The PDK used here is ASAP7 with modified .lib files: the timing, capacitance and power values were changed, while the .lef, .gds and wire RC files are unchanged. All results below are for the modified .lib, and differ from what the original PDK gives.

$ cat config.mk
export PLATFORM = asap7
export DESIGN_NAME = muldiv_sequencer
export DESIGN_NICKNAME = d
export VERILOG_FILES = /design/src/rtl/muldiv_sequencer.sv
export SDC_FILE = /design/constraint.sdc
export NUM_CORES = 2
export LEC_CHECK = 0
export ABC_CLOCK_PERIOD_IN_PS = 1550
export BC_NLDM_LIB_FILES = /design/modified/asap7sc7p5t_AO_RVT_FF_nldm_211120.lib /design/modified/asap7sc7p5t_INVBUF_RVT_FF_nldm_220122.lib /design/modified/asap7sc7p5t_OA_RVT_FF_nldm_211120.lib /design/modified/asap7sc7p5t_SIMPLE_RVT_FF_nldm_211120.lib /design/modified/asap7sc7p5t_SEQ_RVT_FF_nldm_220123.lib
export BUFFER_PORTS_ARGS = -buffer_cell BUFx4_ASAP7_75t_R
export CORE_MARGIN = 1
export CORE_UTILIZATION = 47
export CORNER = BC
export CTS_BUF_LIST = BUFx4_ASAP7_75t_R BUFx8_ASAP7_75t_R BUFx16f_ASAP7_75t_R
export DETAILED_ROUTE_END_ITERATION = 16
export HOLD_SLACK_MARGIN = 5.0
export MAX_ROUTING_LAYER = M5
export PLACE_DENSITY_LB_ADDON = 0.12
export SKIP_CTS_REPAIR_TIMING = 1
export SLEW_MARGIN = 20
export SYNTH_ARGS = -nofsm -noshare
export SYNTH_HDL_FRONTEND = slang
export SYNTH_SLANG_ARGS = --single-unit
$ cat constraint.sdc
# times in ps, capacitances in fF
create_clock -name clk -period 1550 [get_ports clk]
set_clock_uncertainty 10 [all_clocks]
set_input_delay 77.5 -clock clk [delete_from_list [all_inputs] [get_ports clk]]
set_output_delay 77.5 -clock clk [all_outputs]
set_load 10 [all_outputs]
$ cat src/rtl/muldiv_sequencer.sv
`default_nettype none
// ============================================================================
// muldiv_sequencer : RV32M multiply / restoring-divide sequencer (execute stage)
// Revision: 1.0
// ============================================================================
module muldiv_sequencer #(
   parameter int DIV_STEPS = 32
) (
   input  logic        clk,
   input  logic        reset,
   input  logic        start,
   input  logic [4:0]  select,
   input  logic [31:0] data1,
   input  logic [31:0] data2,
   input  logic        flush,
   output logic        busy,
   output logic        result_valid,
   output logic [31:0] result
);

   localparam logic [4:0] c_MUL    = 5'h10;
   localparam logic [4:0] c_MULH   = 5'h11;
   localparam logic [4:0] c_MULHSU = 5'h12;
   localparam logic [4:0] c_MULHU  = 5'h13;
   localparam logic [4:0] c_DIV    = 5'h14;
   localparam logic [4:0] c_DIVU   = 5'h15;
   localparam logic [4:0] c_REM    = 5'h16;
   localparam logic [4:0] c_REMU   = 5'h17;
   localparam logic [4:0] c_LAST   = 5'(DIV_STEPS - 1);

   typedef enum logic [2:0] {
      S_IDLE    = 3'd0,
      S_MUL     = 3'd1,
      S_DIV_RUN = 3'd2,
      S_DIV_FIX = 3'd3,
      S_DONE    = 3'd4
   } state_t;

   state_t      r_state;
   logic [4:0]  r_sel;
   logic [31:0] r_op1, r_op2;
   logic [31:0] r_quo, r_rem, r_dvs;
   logic [4:0]  r_cnt;
   logic        r_busy, r_valid;
   logic [31:0] r_result;

   // Decode of the incoming request, used only on the accept edge
   logic        w_in_mul, w_in_div, w_in_signed, w_in_rem, w_overflow;
   logic [31:0] w_abs1, w_abs2;
   assign w_in_mul    = (select == c_MUL) || (select == c_MULH) ||
                        (select == c_MULHSU) || (select == c_MULHU);
   assign w_in_div    = (select == c_DIV) || (select == c_DIVU) ||
                        (select == c_REM) || (select == c_REMU);
   assign w_in_signed = (select == c_DIV) || (select == c_REM);
   assign w_in_rem    = (select == c_REM) || (select == c_REMU);
   assign w_overflow  = w_in_signed && (data1 == 32'h8000_0000) && (data2 == 32'hFFFF_FFFF);
   assign w_abs1      = (w_in_signed && data1[31]) ? -data1 : data1;
   assign w_abs2      = (w_in_signed && data2[31]) ? -data2 : data2;

   // Multiply on latched operands; only MULHU treats DATA1 as unsigned
   logic        w_a_signed, w_b_signed;
   logic [63:0] w_mul_a, w_mul_b, w_prod;
   assign w_a_signed = (r_sel != c_MULHU);
   assign w_b_signed = (r_sel == c_MUL) || (r_sel == c_MULH);
   assign w_mul_a    = {{32{w_a_signed & r_op1[31]}}, r_op1};
   assign w_mul_b    = {{32{w_b_signed & r_op2[31]}}, r_op2};
   assign w_prod     = w_mul_a * w_mul_b;

   // One restoring step: r_quo shifts dividend bits out and quotient bits in
   logic [32:0] w_shift, w_trial;
   logic        w_fit;
   assign w_shift = {r_rem, r_quo[31]};
   assign w_trial = w_shift - {1'b0, r_dvs};
   assign w_fit   = ~w_trial[32];

   logic        w_sgn_div, w_is_rem;
   logic [31:0] w_quo_fix, w_rem_fix;
   assign w_sgn_div = (r_sel == c_DIV) || (r_sel == c_REM);
   assign w_is_rem  = (r_sel == c_REM) || (r_sel == c_REMU);
   assign w_quo_fix = (w_sgn_div && (r_op1[31] ^ r_op2[31])) ? -r_quo : r_quo;
   assign w_rem_fix = (w_sgn_div && r_op1[31]) ? -r_rem : r_rem;

   always_ff @(posedge clk) begin
      if (reset) begin
         r_state  <= S_IDLE;
         r_sel    <= 5'd0;
         r_op1    <= 32'd0;
         r_op2    <= 32'd0;
         r_quo    <= 32'd0;
         r_rem    <= 32'd0;
         r_dvs    <= 32'd0;
         r_cnt    <= 5'd0;
         r_busy   <= 1'b0;
         r_valid  <= 1'b0;
         r_result <= 32'd0;
      end else if (flush) begin
         r_state <= S_IDLE;
         r_busy  <= 1'b0;
         r_valid <= 1'b0;
      end else begin
         r_valid <= 1'b0;
         case (r_state)
            S_IDLE, S_DONE: begin
               r_state <= S_IDLE;
               r_busy  <= 1'b0;
               if (start) begin
                  r_sel <= select;
                  r_op1 <= data1;
                  r_op2 <= data2;
                  if (w_in_mul) begin
                     r_state <= S_MUL;
                     r_busy  <= 1'b1;
                  end else if (w_in_div && (data2 == 32'd0)) begin
                     r_result <= w_in_rem ? data1 : 32'hFFFF_FFFF;
                     r_state  <= S_DONE;
                     r_valid  <= 1'b1;
                  end else if (w_overflow) begin
                     r_result <= w_in_rem ? 32'd0 : 32'h8000_0000;
                     r_state  <= S_DONE;
                     r_valid  <= 1'b1;
                  end else if (w_in_div) begin
                     r_quo   <= w_abs1;
                     r_dvs   <= w_abs2;
                     r_rem   <= 32'd0;
                     r_cnt   <= 5'd0;
                     r_state <= S_DIV_RUN;
                     r_busy  <= 1'b1;
                  end else begin
                     r_result <= 32'd0;
                     r_state  <= S_DONE;
                     r_valid  <= 1'b1;
                  end
               end
            end
            S_MUL: begin
               r_result <= (r_sel == c_MUL) ? w_prod[31:0] : w_prod[63:32];
               r_state  <= S_DONE;
               r_busy   <= 1'b0;
               r_valid  <= 1'b1;
            end
            S_DIV_RUN: begin
               r_rem <= w_fit ? w_trial[31:0] : w_shift[31:0];
               r_quo <= {r_quo[30:0], w_fit};
               r_cnt <= r_cnt + 5'd1;
               if (r_cnt == c_LAST) begin
                  r_state <= S_DIV_FIX;
               end
            end
            S_DIV_FIX: begin
               r_result <= w_is_rem ? w_rem_fix : w_quo_fix;
               r_state  <= S_DONE;
               r_busy   <= 1'b0;
               r_valid  <= 1'b1;
            end
            default: begin
               r_state <= S_IDLE;
               r_busy  <= 1'b0;
            end
         endcase
      end
   end

   assign busy         = r_busy;
   assign result_valid = r_valid;
   assign result       = r_result;

endmodule
`default_nettype wire

$ cat asap7_excerpts/config.mk
# Excerpt of asap7/config.mk
# A value set with ?= is a default, which the design's own settings replace.
export DONT_USE_CELLS          = *x1p*_ASAP7* *xp*_ASAP7*
export DONT_USE_CELLS          += SDF* ICG*
export PLACE_DENSITY ?= 0.60
export MIN_ROUTING_LAYER       ?= M2
export MIN_CLK_ROUTING_LAYER   ?= M4
export MAX_ROUTING_LAYER       ?= M7
$ cat asap7_excerpts/tech.lef
# Excerpt of asap7/lef/asap7_tech_1x_201209.lef
LAYER M1
  TYPE ROUTING ;
  DIRECTION VERTICAL ;
  PITCH 0.036 ;
  WIDTH 0.018 ;
END M1
LAYER M2
  TYPE ROUTING ;
  DIRECTION HORIZONTAL ;
  WIDTH 0.018 ;
  PITCH 0.045 0.036 ;
END M2
LAYER M3
  TYPE ROUTING ;
  DIRECTION VERTICAL ;
  PITCH 0.036 ;
  WIDTH 0.018 ;
END M3
LAYER M4
  TYPE ROUTING ;
  DIRECTION HORIZONTAL ;
  PITCH 0.048 ;
  WIDTH 0.024 ;
END M4
LAYER M5
  TYPE ROUTING ;
  DIRECTION VERTICAL ;
  PITCH 0.048 ;
  WIDTH 0.024 ;
END M5
LAYER M6
  TYPE ROUTING ;
  DIRECTION HORIZONTAL ;
  PITCH 0.064 ;
  WIDTH 0.032 ;
END M6
LAYER M7
  TYPE ROUTING ;
  DIRECTION VERTICAL ;
  PITCH 0.064 ;
  WIDTH 0.032 ;
  TYPE ROUTING ;
  DIRECTION VERTICAL ;
END M7
# Excerpt of asap7/lef/asap7sc7p5t_28_R_1x_220121a.lef
SITE asap7sc7p5t
  CLASS CORE ;
  SIZE 0.054 BY 0.270 ;
END asap7sc7p5t
$ cat asap7_excerpts/setRC.tcl
# Excerpt of asap7/setRC.tcl
# Resistance in kohm and capacitance in fF, per um of wire. Final timing uses extracted values instead.
set_layer_rc -layer M2 -resistance 4.62311E-02 -capacitance 1.84542E-01
set_layer_rc -layer M3 -resistance 3.63251E-02 -capacitance 1.53955E-01
set_layer_rc -layer M4 -resistance 2.03083E-02 -capacitance 1.89434E-01
set_layer_rc -layer M5 -resistance 1.93005E-02 -capacitance 1.71593E-01
set_layer_rc -layer M6 -resistance 1.18619E-02 -capacitance 1.76146E-01
set_layer_rc -layer M7 -resistance 1.25311E-02 -capacitance 1.47030E-01
set_wire_rc -signal -resistance 3.23151E-02 -capacitance 1.73323E-01
set_wire_rc -clock -resistance 5.13971E-02 -capacitance 1.44549E-01
$ cat asap7_excerpts/modified/cells.lib
/* Modified .lib (not the original ASAP7 values) */
/* An excerpt, not the whole library; the values are the modified ones that the flow read. Cells:
   for some kinds of gate, the type with the most total area after synthesis. Some cells of the
   worst setup path after synthesis are included. Some of that path's arcs have their delay table,
   with only the index points near the path's slews and loads. Of an arc's conditions, only those
   that set its delay on the path are kept. The other tables are samples, cut to their first index
   points. All files have the units and conditions of the first. Everything else is left out. */
/* /design/modified/asap7sc7p5t_AO_RVT_FF_nldm_211120.lib (modified) */
library (asap7sc7p5t_AO_RVT_FF_nldm_211120) {
  delay_model : table_lookup;
  capacitive_load_unit (1,ff);
  leakage_power_unit : "1pW";
  time_unit : "1ps";
  voltage_unit : "1V";
  input_threshold_pct_fall : 50;
  input_threshold_pct_rise : 50;
  nom_voltage : 0.77;
  output_threshold_pct_fall : 50;
  output_threshold_pct_rise : 50;
  slew_lower_threshold_pct_fall : 10;
  slew_lower_threshold_pct_rise : 10;
  slew_upper_threshold_pct_fall : 90;
  slew_upper_threshold_pct_rise : 90;
  lu_table_template (delay_template_7x7_x1) {
    variable_1 : input_net_transition;
    variable_2 : total_output_net_capacitance;
  }
  cell (AO21x1_ASAP7_75t_R) {
    area : 0.08748;
    leakage_power () {
      value : 100.879;
    }
    pin (Y) {
      direction : output;
      function : "(A1 * A2) + (B)";
      timing () {
        related_pin : "B";
        timing_sense : positive_unate;
        timing_type : combinational;
        when : "(!A1 * A2)";
        cell_rise (delay_template_7x7_x1) {
          index_1 ("10, 20, 40");
          index_2 ("0.72, 1.44");
          values ( \
            "11.3585, 13.3809", \
            "13.3952, 15.4594", \
            "16.1231, 18.1963" \
          );
        }
      }
    }
    pin (A1) {
      direction : input;
      capacitance : 0.452606;
      rise_capacitance : 0.452606;
      fall_capacitance : 0.446466;
    }
    pin (A2) {
      direction : input;
      capacitance : 0.462946;
      rise_capacitance : 0.462946;
      fall_capacitance : 0.462821;
    }
    pin (B) {
      direction : input;
      capacitance : 0.463158;
      rise_capacitance : 0.457577;
      fall_capacitance : 0.463158;
    }
  }
}
/* /design/modified/asap7sc7p5t_INVBUF_RVT_FF_nldm_220122.lib (modified) */
library (asap7sc7p5t_INVBUF_RVT_FF_nldm_211120) {
  lu_table_template (delay_template_7x7_x1) {
    variable_1 : input_net_transition;
    variable_2 : total_output_net_capacitance;
  }
  power_lut_template (power_template_7x7_x1) {
    variable_1 : input_transition_time;
    variable_2 : total_output_net_capacitance;
  }
  cell (BUFx2_ASAP7_75t_R) {
    area : 0.0729;
    leakage_power () {
      value : 110.463;
    }
    pin (Y) {
      direction : output;
      function : "A";
      timing () {
        related_pin : "A";
        timing_sense : positive_unate;
        timing_type : combinational;
        cell_rise (delay_template_7x7_x1) {
          index_1 ("10, 20, 40");
          index_2 ("1.44, 2.88, 5.76, 11.52, 23.04");
          values ( \
            "21.5625, 25.0228, 31.1782, 42.8162, 65.6922", \
            "25.6616, 29.1003, 35.2401, 46.8764, 69.7686", \
            "31.2265, 34.776, 40.9361, 52.6833, 75.5856" \
          );
        }
      }
    }
    pin (A) {
      direction : input;
      capacitance : 0.455863;
      rise_capacitance : 0.455863;
      fall_capacitance : 0.455598;
    }
  }
  cell (INVx1_ASAP7_75t_R) {
    area : 0.04374;
    leakage_power () {
      value : 34.247;
    }
    pin (Y) {
      direction : output;
      function : "!A";
      timing () {
        related_pin : "A";
        timing_sense : negative_unate;
        timing_type : combinational;
        cell_fall (delay_template_7x7_x1) {
          index_1 ("40, 80");
          index_2 ("1.44, 2.88");
          values ( \
            "22.3887, 32.1542", \
            "28.423, 41.3161" \
          );
        }
      }
      internal_power () {
        related_pin : "A";
        rise_power (power_template_7x7_x1) {
          index_1 ("5, 10, 20");
          index_2 ("0.72, 1.44");
          values ( \
            "0.293494, 0.302272", \
            "0.282585, 0.287867", \
            "0.286395, 0.28846" \
          );
        }
      }
    }
    pin (A) {
      direction : input;
      capacitance : 0.567484;
      rise_capacitance : 0.567453;
      fall_capacitance : 0.567484;
    }
  }
}
/* /design/modified/asap7sc7p5t_OA_RVT_FF_nldm_211120.lib (modified) */
library (asap7sc7p5t_OA_RVT_FF_nldm_211120) {
  lu_table_template (delay_template_7x7_x1) {
    variable_1 : input_net_transition;
    variable_2 : total_output_net_capacitance;
  }
  cell (OA211x2_ASAP7_75t_R) {
    area : 0.11664;
    leakage_power () {
      value : 103.278;
    }
    pin (Y) {
      direction : output;
      function : "(A1 * B * C) + (A2 * B * C)";
      timing () {
        related_pin : "B";
        timing_sense : positive_unate;
        timing_type : combinational;
        when : "(A1 * A2 * C)";
        cell_fall (delay_template_7x7_x1) {
          index_1 ("5, 10, 20");
          index_2 ("1.44, 2.88");
          values ( \
            "35.2878, 39.2607", \
            "37.4732, 41.4415", \
            "41.7894, 45.7634" \
          );
        }
      }
    }
    pin (A1) {
      direction : input;
      capacitance : 0.535754;
      rise_capacitance : 0.531273;
      fall_capacitance : 0.535754;
    }
    pin (A2) {
      direction : input;
      capacitance : 0.564715;
      rise_capacitance : 0.564366;
      fall_capacitance : 0.564715;
    }
    pin (B) {
      direction : input;
      capacitance : 0.432647;
      rise_capacitance : 0.432647;
      fall_capacitance : 0.425988;
    }
    pin (C) {
      direction : input;
      capacitance : 0.442788;
      rise_capacitance : 0.442788;
      fall_capacitance : 0.434751;
    }
  }
}
/* /design/modified/asap7sc7p5t_SIMPLE_RVT_FF_nldm_211120.lib (modified) */
library (asap7sc7p5t_SIMPLE_RVT_FF_nldm_250407) {
  lu_table_template (delay_template_7x7) {
    variable_1 : input_net_transition;
    variable_2 : total_output_net_capacitance;
  }
  power_lut_template (power_template_7x7) {
    variable_1 : input_transition_time;
    variable_2 : total_output_net_capacitance;
  }
  cell (AND3x1_ASAP7_75t_R) {
    area : 0.08748;
    cell_leakage_power : 101.237;
    leakage_power () {
      value : 101.237;
    }
    pin (Y) {
      direction : output;
      function : "(A * B * C)";
    }
    pin (A) {
      direction : input;
      capacitance : 0.58799;
      rise_capacitance : 0.58718;
      fall_capacitance : 0.58799;
    }
    pin (B) {
      direction : input;
      capacitance : 0.551202;
      rise_capacitance : 0.551202;
      fall_capacitance : 0.541148;
    }
    pin (C) {
      direction : input;
      capacitance : 0.580875;
      rise_capacitance : 0.580875;
      fall_capacitance : 0.57013;
    }
  }
  cell (AND5x1_ASAP7_75t_R) {
    area : 0.11664;
    pin (Y) {
      direction : output;
      function : "(A * B * C * D * E)";
      timing () {
        related_pin : "B";
        timing_sense : positive_unate;
        timing_type : combinational;
        cell_rise (delay_template_7x7) {
          index_1 ("20, 40");
          index_2 ("5.76, 11.52, 23.04");
          values ( \
            "62.1648, 84.951, 128.547", \
            "67.3976, 90.2796, 133.891" \
          );
        }
      }
    }
    pin (A) {
      direction : input;
      capacitance : 0.509203;
      rise_capacitance : 0.507523;
      fall_capacitance : 0.509203;
    }
    pin (B) {
      direction : input;
      capacitance : 0.468935;
      rise_capacitance : 0.468935;
      fall_capacitance : 0.459817;
    }
    pin (C) {
      direction : input;
      capacitance : 0.467663;
      rise_capacitance : 0.467663;
      fall_capacitance : 0.457733;
    }
    pin (D) {
      direction : input;
      capacitance : 0.467374;
      rise_capacitance : 0.467374;
      fall_capacitance : 0.456899;
    }
    pin (E) {
      direction : input;
      capacitance : 0.504365;
      rise_capacitance : 0.504365;
      fall_capacitance : 0.493107;
    }
  }
  cell (FAx1_ASAP7_75t_R) {
    area : 0.20412;
    cell_leakage_power : 215.236;
    leakage_power () {
      value : 215.236;
    }
    pin (CON) {
      direction : output;
      function : "(!A * !B) + (!A * !CI) + (!B * !CI)";
      timing () {
        related_pin : "A";
        timing_sense : negative_unate;
        timing_type : combinational;
        when : "(B * !CI)";
        cell_rise (delay_template_7x7) {
          index_1 ("10, 20, 40, 80");
          index_2 ("0.72, 1.44, 2.88");
          values ( \
            "17.2484, 21.4962, 29.8949", \
            "20.0231, 24.2706, 32.6906", \
            "24.2355, 29.1125, 38.0481", \
            "30.3185, 36.1524, 46.6517" \
          );
        }
      }
      internal_power () {
        related_pin : "CI";
        rise_power (power_template_7x7) {
          index_1 ("5, 10");
          index_2 ("0.72, 1.44");
          values ( \
            "0.603262, 0.607417", \
            "0.594384, 0.600899" \
          );
        }
      }
    }
    pin (SN) {
      direction : output;
      function : "(A * B * !CI) + (A * !B * CI) + (!A * B * CI) + (!A * !B * !CI)";
    }
    pin (A) {
      direction : input;
      capacitance : 1.55289;
      rise_capacitance : 1.55289;
      fall_capacitance : 1.55146;
    }
    pin (B) {
      direction : input;
      capacitance : 1.7039;
      rise_capacitance : 1.70142;
      fall_capacitance : 1.7039;
    }
    pin (CI) {
      direction : input;
      capacitance : 1.25498;
      rise_capacitance : 1.25327;
      fall_capacitance : 1.25498;
    }
  }
  cell (NAND2x1_ASAP7_75t_R) {
    area : 0.08748;
    cell_leakage_power : 107.344;
    leakage_power () {
      value : 107.344;
    }
    pin (Y) {
      direction : output;
      function : "(!A) + (!B)";
      timing () {
        related_pin : "A";
        timing_sense : negative_unate;
        timing_type : combinational;
        cell_fall (delay_template_7x7) {
          index_1 ("5, 10, 20");
          index_2 ("1.44, 2.88, 5.76");
          values ( \
            "12.5461, 17.6818, 27.8469", \
            "14.336, 19.5405, 29.7605", \
            "16.7164, 22.6569, 33.2735" \
          );
        }
      }
    }
    pin (A) {
      direction : input;
      capacitance : 0.809235;
      rise_capacitance : 0.809235;
      fall_capacitance : 0.783983;
    }
    pin (B) {
      direction : input;
      capacitance : 0.810412;
      rise_capacitance : 0.809205;
      fall_capacitance : 0.810412;
    }
  }
  cell (NOR2x1_ASAP7_75t_R) {
    area : 0.08748;
    cell_leakage_power : 40.3682;
    leakage_power () {
      value : 40.3682;
    }
    pin (Y) {
      direction : output;
      function : "(!A * !B)";
      timing () {
        related_pin : "B";
        timing_sense : negative_unate;
        timing_type : combinational;
        cell_fall (delay_template_7x7) {
          index_1 ("20, 40, 80");
          index_2 ("2.88, 5.76");
          values ( \
            "17.0152, 24.5373", \
            "21.8081, 31.124", \
            "28.1859, 40.5278" \
          );
        }
      }
      internal_power () {
        related_pin : "B";
        rise_power (power_template_7x7) {
          index_1 ("5, 10");
          index_2 ("0.72, 1.44, 2.88");
          values ( \
            "0.687677, 0.703569, 0.716351", \
            "0.670008, 0.683187, 0.700555" \
          );
        }
      }
    }
    pin (A) {
      direction : input;
      capacitance : 0.926024;
      rise_capacitance : 0.894838;
      fall_capacitance : 0.926024;
    }
    pin (B) {
      direction : input;
      capacitance : 0.938561;
      rise_capacitance : 0.938561;
      fall_capacitance : 0.936895;
    }
  }
  cell (OR2x2_ASAP7_75t_R) {
    area : 0.08748;
    cell_leakage_power : 83.3032;
    leakage_power () {
      value : 83.3032;
    }
    pin (Y) {
      direction : output;
      function : "(A) + (B)";
      timing () {
        related_pin : "B";
        timing_sense : positive_unate;
        timing_type : combinational;
        cell_rise (delay_template_7x7) {
          index_1 ("20, 40, 80");
          index_2 ("1.44, 2.88");
          values ( \
            "29.9364, 33.8725", \
            "36.4278, 40.47", \
            "44.9739, 49.2075" \
          );
        }
      }
    }
    pin (A) {
      direction : input;
      capacitance : 0.516707;
      rise_capacitance : 0.50536;
      fall_capacitance : 0.516707;
    }
    pin (B) {
      direction : input;
      capacitance : 0.514838;
      rise_capacitance : 0.514838;
      fall_capacitance : 0.514324;
    }
  }
  cell (XNOR2x2_ASAP7_75t_R) {
    area : 0.16038;
    cell_leakage_power : 135.841;
    leakage_power () {
      value : 135.841;
    }
    pin (Y) {
      direction : output;
      function : "(A * B) + (!A * !B)";
    }
    pin (A) {
      direction : input;
      capacitance : 1.03895;
      rise_capacitance : 1.0328;
      fall_capacitance : 1.03895;
    }
    pin (B) {
      direction : input;
      capacitance : 0.973766;
      rise_capacitance : 0.973766;
      fall_capacitance : 0.881488;
    }
  }
  cell (XOR2x2_ASAP7_75t_R) {
    area : 0.16038;
    pin (Y) {
      direction : output;
      function : "(A * !B) + (!A * B)";
      timing () {
        related_pin : "B";
        timing_sense : non_unate;
        timing_type : combinational;
        cell_fall (delay_template_7x7) {
          index_1 ("5, 10, 20");
          index_2 ("1.44, 2.88, 5.76");
          values ( \
            "20.6452, 23.4799, 28.137", \
            "21.9602, 24.7933, 29.4545", \
            "24.5223, 27.3531, 32.0144" \
          );
        }
      }
      timing () {
        related_pin : "B";
        timing_sense : negative_unate;
        timing_type : combinational;
        when : "A";
        cell_fall (delay_template_7x7) {
          index_1 ("5, 10, 20");
          index_2 ("1.44, 2.88, 5.76");
          values ( \
            "21.2422, 23.612, 27.7137", \
            "22.2593, 24.6307, 28.732", \
            "23.9283, 26.3061, 30.4021" \
          );
        }
      }
    }
    pin (A) {
      direction : input;
      capacitance : 0.955993;
      rise_capacitance : 0.88197;
      fall_capacitance : 0.955993;
    }
    pin (B) {
      direction : input;
      capacitance : 1.03847;
      rise_capacitance : 1.03847;
      fall_capacitance : 1.03219;
    }
  }
}
/* /design/modified/asap7sc7p5t_SEQ_RVT_FF_nldm_220123.lib (modified) */
library (asap7sc7p5t_SEQ_RVT_FF_nldm_220123) {
  lu_table_template (delay_template_7x7) {
    variable_1 : input_net_transition;
    variable_2 : total_output_net_capacitance;
  }
  cell (DFFHQNx1_ASAP7_75t_R) {
    area : 0.2916;
    leakage_power () {
      value : 167.275;
    }
    pin (QN) {
      direction : output;
      function : "IQN";
      timing () {
        related_pin : "CLK";
        timing_sense : non_unate;
        timing_type : rising_edge;
        cell_fall (delay_template_7x7) {
          index_1 ("5, 10");
          index_2 ("0.72, 1.44, 2.88");
          values ( \
            "45.7538, 50.8204, 59.023", \
            "47.9193, 52.9903, 61.1949" \
          );
        }
      }
    }
    pin (CLK) {
      direction : input;
      capacitance : 0.428048;
      rise_capacitance : 0.424308;
      fall_capacitance : 0.428048;
    }
    pin (D) {
      direction : input;
      capacitance : 0.509507;
      rise_capacitance : 0.509507;
      fall_capacitance : 0.50779;
    }
    ff (IQN,IQNN) {
      clocked_on : "CLK";
      next_state : "!D";
    }
  }
}
# results with the modified .lib
**Word level (Yosys, flattened, before mapping)**

Index checks and enable logic that the tools add are counted.

- Bits in registers: 207
- Bits in latches: 0
- Bits in writable memories: 0
- ROM bits: 0
- Input bits: 73
- Output and inout port bits: 34
- Word-level logic and storage cells: 135
- Memories: 0

- $add $sub $neg: 6
- $mul: 1
- Divide/modulo/power cells: 0
- $lt $le $gt $ge: 0
- Eq/ne operators: 28
- Shift operators: 0
- Muxes and demuxes: 52
- Bitwise gates (word level): 8
- Reductions and logical operators: 29

Operators by type and width:

| cell | number |
|---|---|
| $mux W32 | 24 |
| $neg A32 Y32 | 4 |
| $pmux W32 S2 | 2 |
| $pmux W32 S3 | 1 |
| $eq A5 B5 Y1 const B | 14 |
| $eq A32 B32 Y1 const B | 2 |
| $mul A33 B33 Y64 | 1 |
| $sub A33 B32 Y33 | 1 |
| $logic_not A32 Y1 | 1 |
| $mux W5 | 5 |
| $mux W3 | 6 |
| $reduce_and A7 Y1 | 2 |
| $ne A2 B2 Y1 const B | 6 |
| $logic_or A1 B1 Y1 | 11 |
| $mux W1 | 10 |
| $pmux W5 S2 | 1 |
| $pmux W3 S3 | 1 |
| $logic_and A1 B1 Y1 | 7 |
| $eq A3 B2 Y1 const B | 2 |
| $reduce_or A2 Y1 | 3 |
| $add A5 B1 Y5 const B | 1 |
| $ne A5 B5 Y1 const B | 1 |
| $not A1 Y1 | 5 |
| $reduce_and A5 Y1 | 1 |
| other kinds (10) | 12 |

**Logic depth before layout (Yosys ltp)**

- Depth after elaboration: 10
- Depth in mapped cells: 39
- Gate-level depth less buffers: 34

**Least setup slack after synthesis**

No wires, ideal clock.

- Path kind: reg-to-reg
- Start point: register r_sel[0]
- End point: register r_result[29], in the netlist result[29]
- Setup time: 16.4 ps
- Arrival time: 1233.7 ps
- Required time: 1523.6 ps
- Slack: 289.9 ps
- Stages on the path, launching flop included: 34
- Buffers on the path: 2
- Period minus slack after synthesis: 1260.1 ps
- Cells stage by stage: DFFHQNx1 > INVx1 > AND5x1 > OR2x2 > BUFx2 > BUFx2 > NOR2x1 > FAx1 > INVx1 > XNOR2x2 > XOR2x2 > OR3x1 > OR2x2 > AND2x2 > XNOR2x2 > INVx1 > FAx1 > INVx1 > FAx1 > INVx1 > FAx1 > INVx1 > FAx1 > XOR2x2 > NAND2x1 > OR3x1 > OR3x1 > OA211x2 > INVx1 > AO21x1 > XOR2x2 > OA21x2 > OR4x1 > OA211x2

- Word-level cells in the longest chain between the ends: 6
- Elaborated cells on any way between the ends: 19
- Those cells by class: mul (1); eq/ne (6); mux (5); bitwise (2); reduce/logical (5)

Ends and longest elaborated chain:

| what | line | source |
|---|---|---|
| from (decl) | 40 | `logic [4:0] r_sel;` |
| from (signal assigned) | 107 | `r_sel <= select;` |
| $eq A5 B5 Y1, on equally long branches | n/a |  |
| $logic_or A1 B1 Y1, on equally long branches | 64, 78 |  |
| $and A1 B1 Y1, or another cell as far along | 66 | `assign w_mul_b = {{32{w_b_signed & r_op2[31]}}, r_op2};` |
| $mul A33 B33 Y64, or another cell as far along | 67 | `assign w_prod = w_mul_a * w_mul_b;` |
| $mux W32, on equally long branches | 136, 150 |  |
| $pmux W32 S3 (*) | 102 | `case (r_state)` |
| to (signal assigned) | 114 | `r_result <= w_in_rem ? data1 : 32'hFFFF_FFFF;` |
| to (signal assigned) | 136 | `r_result <= (r_sel == c_MUL) ? w_prod[31:0] : w_prod[63:32];` |
| to (signal assigned) | 150 | `r_result <= w_is_rem ? w_rem_fix : w_quo_fix;` |
| to (decl) | 45 | `logic [31:0] r_result;` |

Every way passes the cells marked *; elsewhere a longest branch is shown, timed or not.
A chain may end at the register's enable or synchronous reset.

**Worst setup path after layout**

- Start point: register r_sel[0]
- End point: register r_result[30], in the netlist result[30]

Same word-level chain as after synthesis.

**The excerpt's cells in the synthesized netlist**

Cells by type:

| cell type | number | area (um^2) |
|---|---|---|
| FAx1 | 1056 | 215.551 |
| NOR2x1 | 1094 | 95.703 |
| INVx1 | 2000 | 87.480 |
| DFFHQNx1 | 207 | 60.361 |
| XNOR2x2 | 353 | 56.614 |
| BUFx2 | 474 | 34.555 |
| XOR2x2 | 167 | 26.783 |
| OA211x2 | 203 | 23.678 |
| NAND2x1 | 238 | 20.820 |
| AO21x1 | 187 | 16.359 |
| OR2x2 | 170 | 14.872 |
| AND3x1 | 121 | 10.585 |
| AND5x1 | 13 | 1.516 |
| types not in the excerpt (26) | 837 | 94.347 |
| all cells | 7120 | 759.224 |

**Cell delays on the worst setup path before layout**

No wires, ideal clock.

- Path kind: reg-to-reg
- Clock arrival at the launching flip-flop: 0.0 ps

Arc by arc:

| cell type | timing arc | edges | input transition (ps) | output load (fF) | arc delay (ps) |
|---|---|---|---|---|---|
| DFFHQNx1 | CLK to QN | rise to fall | 0.0 | 2.63 | 55.5 |
| INVx1 | A to Y | fall to rise | 33.4 | 1.00 | 20.6 |
| AND5x1 | B to Y | rise to rise | 24.7 | 3.14 | 53.0 |
| OR2x2 | B to Y | rise to rise | 37.7 | 0.46 | 32.9 |
| BUFx2 | A to Y | rise to rise | 10.2 | 4.91 | 29.4 |
| BUFx2 | A to Y | rise to rise | 26.3 | 8.14 | 41.8 |
| NOR2x1 | B to Y | rise to fall | 40.8 | 3.09 | 22.6 |
| FAx1 | A to CON | fall to rise | 27.1 | 2.07 | 29.8 |
| INVx1 | A to Y | rise to fall | 45.6 | 1.99 | 27.1 |
| XNOR2x2 | A to Y | fall to rise | 33.9 | 4.08 | 32.9 |
| XOR2x2 | B to Y | rise to fall | 18.8 | 3.00 | 27.2 |
| OR3x1 | B to Y | fall to fall | 13.8 | 1.90 | 42.1 |
| (+11 left out) | n/a | n/a | n/a | n/a | n/a |
| FAx1 | A to SN | rise to fall | 25.8 | 3.88 | 80.1 |
| XOR2x2 | B to Y | fall to rise | 67.5 | 3.08 | 44.2 |
| NAND2x1 | A to Y | rise to fall | 16.6 | 2.22 | 19.0 |
| OR3x1 | C to Y | fall to fall | 25.5 | 1.69 | 44.3 |
| OR3x1 | A to Y | fall to fall | 22.8 | 0.43 | 36.4 |
| OA211x2 | B to Y | fall to fall | 12.6 | 0.57 | 36.2 |
| INVx1 | A to Y | fall to rise | 12.5 | 0.46 | 10.8 |
| AO21x1 | B to Y | rise to rise | 11.8 | 1.04 | 12.6 |
| XOR2x2 | B to Y | rise to fall | 9.5 | 0.64 | 20.9 |
| OA21x2 | A2 to Y | fall to fall | 7.2 | 0.55 | 22.1 |
| OR4x1 | B to Y | fall to fall | 8.6 | 0.43 | 39.1 |
| OA211x2 | B to Y | fall to fall | 14.1 | 0.51 | 36.7 |

- Arrival time: 1233.7 ps
- Required time: 1523.6 ps
- Slack: 289.9 ps

# results with the modified .lib
==> summary.md <==
| Metric | Value |
|---|---|
| Total CTS buffers | 17 |
| Pwr/cell area | 2640 mW/mm^2 |
| Startpoint types | register |
| CTS Sinks | 207 |
| GRT Residual Overflow | 0 |
| Final Cycle Share | 87.5% |
| Sum Neg Setup Slack | 0 ps |
| Peak VDD IR | approximately 0.0012 V |
| DIE WIDTH | around 42 um |
| M2 WL | just under 8000 um |
| Status | completed |
| Overall power | 2.02 mW |
| Synth unique cells | 39 |
| Clock Tree Buf Depth | 3 |
| Max stage delay on crit path | roughly 85 ps |
| Cell area after layout | 763 sq um |
| P_leak | slightly below 700 nW |
| Vias per std cell | 7.40 |
| Inst Count DP | just over 7000 |
| Buffers on Ports | roughly 110 |
| RSZ-0062 raised after global routing | no |
| Root buf cell | BUFx8 |
| CP max FO | 33 |
| Slew headroom | 22.9% |
| CP arrival | 1425 ps |
| Drt total wl | between 20000 and 25000 um |
| Full die area | ~0.0018 sq mm |
| Yosys reg bits | 207 |
| Avg WL per Cell | 2.82 um |
| Initial Util | 47.4% |
| Core area | between 0.0015 and 0.002 sq mm |
| Slowest cell on crit path | OR2x2 |
| GPL Wtd Cong | about 0.68 |
| First-pass GRT wire length | 30500 um |
| Most used cell, CP | INVx1 |
| Min-Delay Path Class | in -> reg |
| M3 wire length | 10400 um |
| Post-Syn Area per Cell | 0.107 sq um |
| Crit path required time | 1618 ps |
| DIE HEIGHT | roughly 42 um |
| I/O pin cnt | 107 |
| Antenna cells | 0 |
| Warnings from Yosys | 1 |
| Minimum clock period | 1357 ps |
| Hpwl dp | 16300 um |
| Highest Clock Rate | 737 MHz |
| CTS tree | built |
| Largest net degree at the start of global routing | 104 |
| DRT Pass-1 Iters | 4 |
| Row count | 148 |
| Crit path capture type | register |
| WHS | 13.1 ps |
| Final hold viol count | 0 |
| Drt drc | 0 |
| Tot GR Track Use | 17.9% |
| Share of cells above drive strength 1 | 23.6% |
| Finish-stage setup viols | 0 |
| Post-synthesis sequential area ratio | 7.95% |
| Vias in the first global route | 50700 |
| WP buf/inv | 9 |
| Net count, final | 7995 |
| DRT antenna net count | 0 |
| H-tree levels | 1 |
| Synthesized instance count | 7120 |
| Leading cell type in the layout, fill and taps excluded | INVx1 |
| Vias | between 50000 and 60000 |
| Measured slew at the worst slew-check pin | around 250 ps |
| Critical path's top delay family | simple AND/OR/NAND/NOR gates |
| Reg clk slew, reported paths | 18 ps |
| Iter 0 DRT Violations | 1078 |
| Worst-Skew Late Latency | 98 ps |
| Syn-to-layout area delta | 0.557% |
| Post-Synthesis Cell Area | 759 sq um |
| Max Cap Viol | 0 |
| Critical path type | reg -> reg |
| Most frequent cells in the layout | 1997 x INVx1, 1094 x NOR2x1, 1056 x FAx1, 353 x XNOR2x2, 237 x NAND2x1 |
| Dpl cell area | roughly 760 sq um |
| Net count of the mapped netlist | 8249 |
| Fin. max-slew vios | 0 |
| Routed wl M4 | 2010 um |
| Fin cells | 7247 |
-- cell families (layout without fill, tap and decap cells) --
logic type,count (synthesis),count (layout),synth area share (%)
buffers and inverters,2478,2234,16.1
and+or+nand+nor,1973,1973,23.0
AOI/OAI and AO/OA,776,776,11.6
xor gates and xnor gates,520,520,11.0
DFF,207,207,7.95
adders and majority gates,1166,1166,30.3
-- stage by stage --
step / util (%) / setup slack, ps
after floorplan: - / 290
after global placement: 47.1 / 210
after detailed placement: 47.2 / 203
after CTS: 47.6 / 200
after global routing: 47.6 / 135
final: 47.6 / 193
-- sequential cells by signal (all words and copies together), names as in the netlist --
| register | count |
|---|---|
| result_valid | 1 |
| r_rem | 32 |
| r_sel | 5 |
| r_op1 | 32 |
| result | 32 |
| r_cnt | 5 |
| r_state | 3 |
| r_dvs | 32 |
| busy | 1 |
| r_op2 | 32 |
| r_quo | 32 |
-- power breakdown --
| group | leakage, nW | total, mW | internal (mW) | switching [mW] |
|---|---|---|---|---|
| combinational | 643 | 1.49 | 0.769 | 0.723 |
| sequential | 39.6 | 0.275 | 0.244 | 0.0315 |
| clock | 7.64 | 0.249 | 0.173 | 0.0756 |
-- synthesized netlist by cell type (all sizes together) --
cell,instances,area [sq um]
FA,1056,216
AND4,18,1.84
XOR2,167,26.8
AOI211,8,1.40
AOI21,27,3.15
INV,2000,87.5
OA211,203,23.7
OA31,4,0.875
AND3,121,10.6
XNOR2,353,56.6
AO33,1,0.146
OR5,11,1.28
AO221,11,1.60
AOI221,5,1.02
NOR2,1094,95.7
BUF,478,35.0
MAJ,110,14.4
OR2,170,14.9
NAND2,238,20.8
OR4,57,5.82
AO32,34,3.97
OR3,140,12.2
NAND3,2,0.321
OAI22,3,0.437
AO211,2,0.467
AO22,15,1.97
OA222,6,1.05
NOR3,4,0.642
AO31,28,6.53
OA21,191,19.5
DFFHQN,207,60.4
OAI21,51,5.95
AND2,105,9.24
AO21,187,16.4
AND5,13,1.52
-- worst register-to-register path: cells and delay by family (launching register included) --
family                     cells  stage delay, ps
DFF                            1              64
buffers and inverters          9             332
xor gates and xnor gates       3              89
and+or+nand+nor               10             413
AOI/OAI and AO/OA              5              98
adders and majority gates      9             332
-- area by class of cell --
| cell class | instances | area [sq um] |
|---|---|---|
| Clock buffer | 23 | 5.85 |
| Clock inverter | 6 | 0.714 |
| Fill cell | 9037 | 840 |
| Inverter | 2000 | 87.5 |
| Multi-Input combinational cell | 4435 | 576 |
| Sequential cell | 207 | 61.0 |
| Tap cell | 371 | 10.8 |
| Timing Repair Buffer | 205 | 21.1 |
-- worst paths after layout --
| kind | end | slack [ps] | startpoint | cells past startpoint |
|---|---|---|---|---|
| worst max-delay path | result[30]$_SDFFE_PP0P_ | 193 | r_sel[0]$_SDFFE_PP0P_ | 36 |
| worst min-delay path | r_op1[21]$_SDFFE_PP0P_ | 13 | data1[21] | 2 |
| worst min register to register | result[24]$_SDFFE_PP0P_ | 46 | result[24]$_SDFFE_PP0P_ | 1 |
| worst max register to register | result[30]$_SDFFE_PP0P_ | 193 | r_sel[0]$_SDFFE_PP0P_ | 36 |
-- routing by layer --
| metal | part of all wire (%) | vias up | track usage, % |
|---|---|---|---|
| M3 | 51 | 3114 | 29.1 |
| M1 | - | 18000 | - |
| M7 | 0 | - | - |
| M4 | 9.8 | 178 | 3.07 |
| M6 | 0 | 0 | - |
| M5 | 1.5 | 0 | 1.26 |
| M2 | 38 | 32300 | 33.5 |
Power figures use the tool's default switching activity.
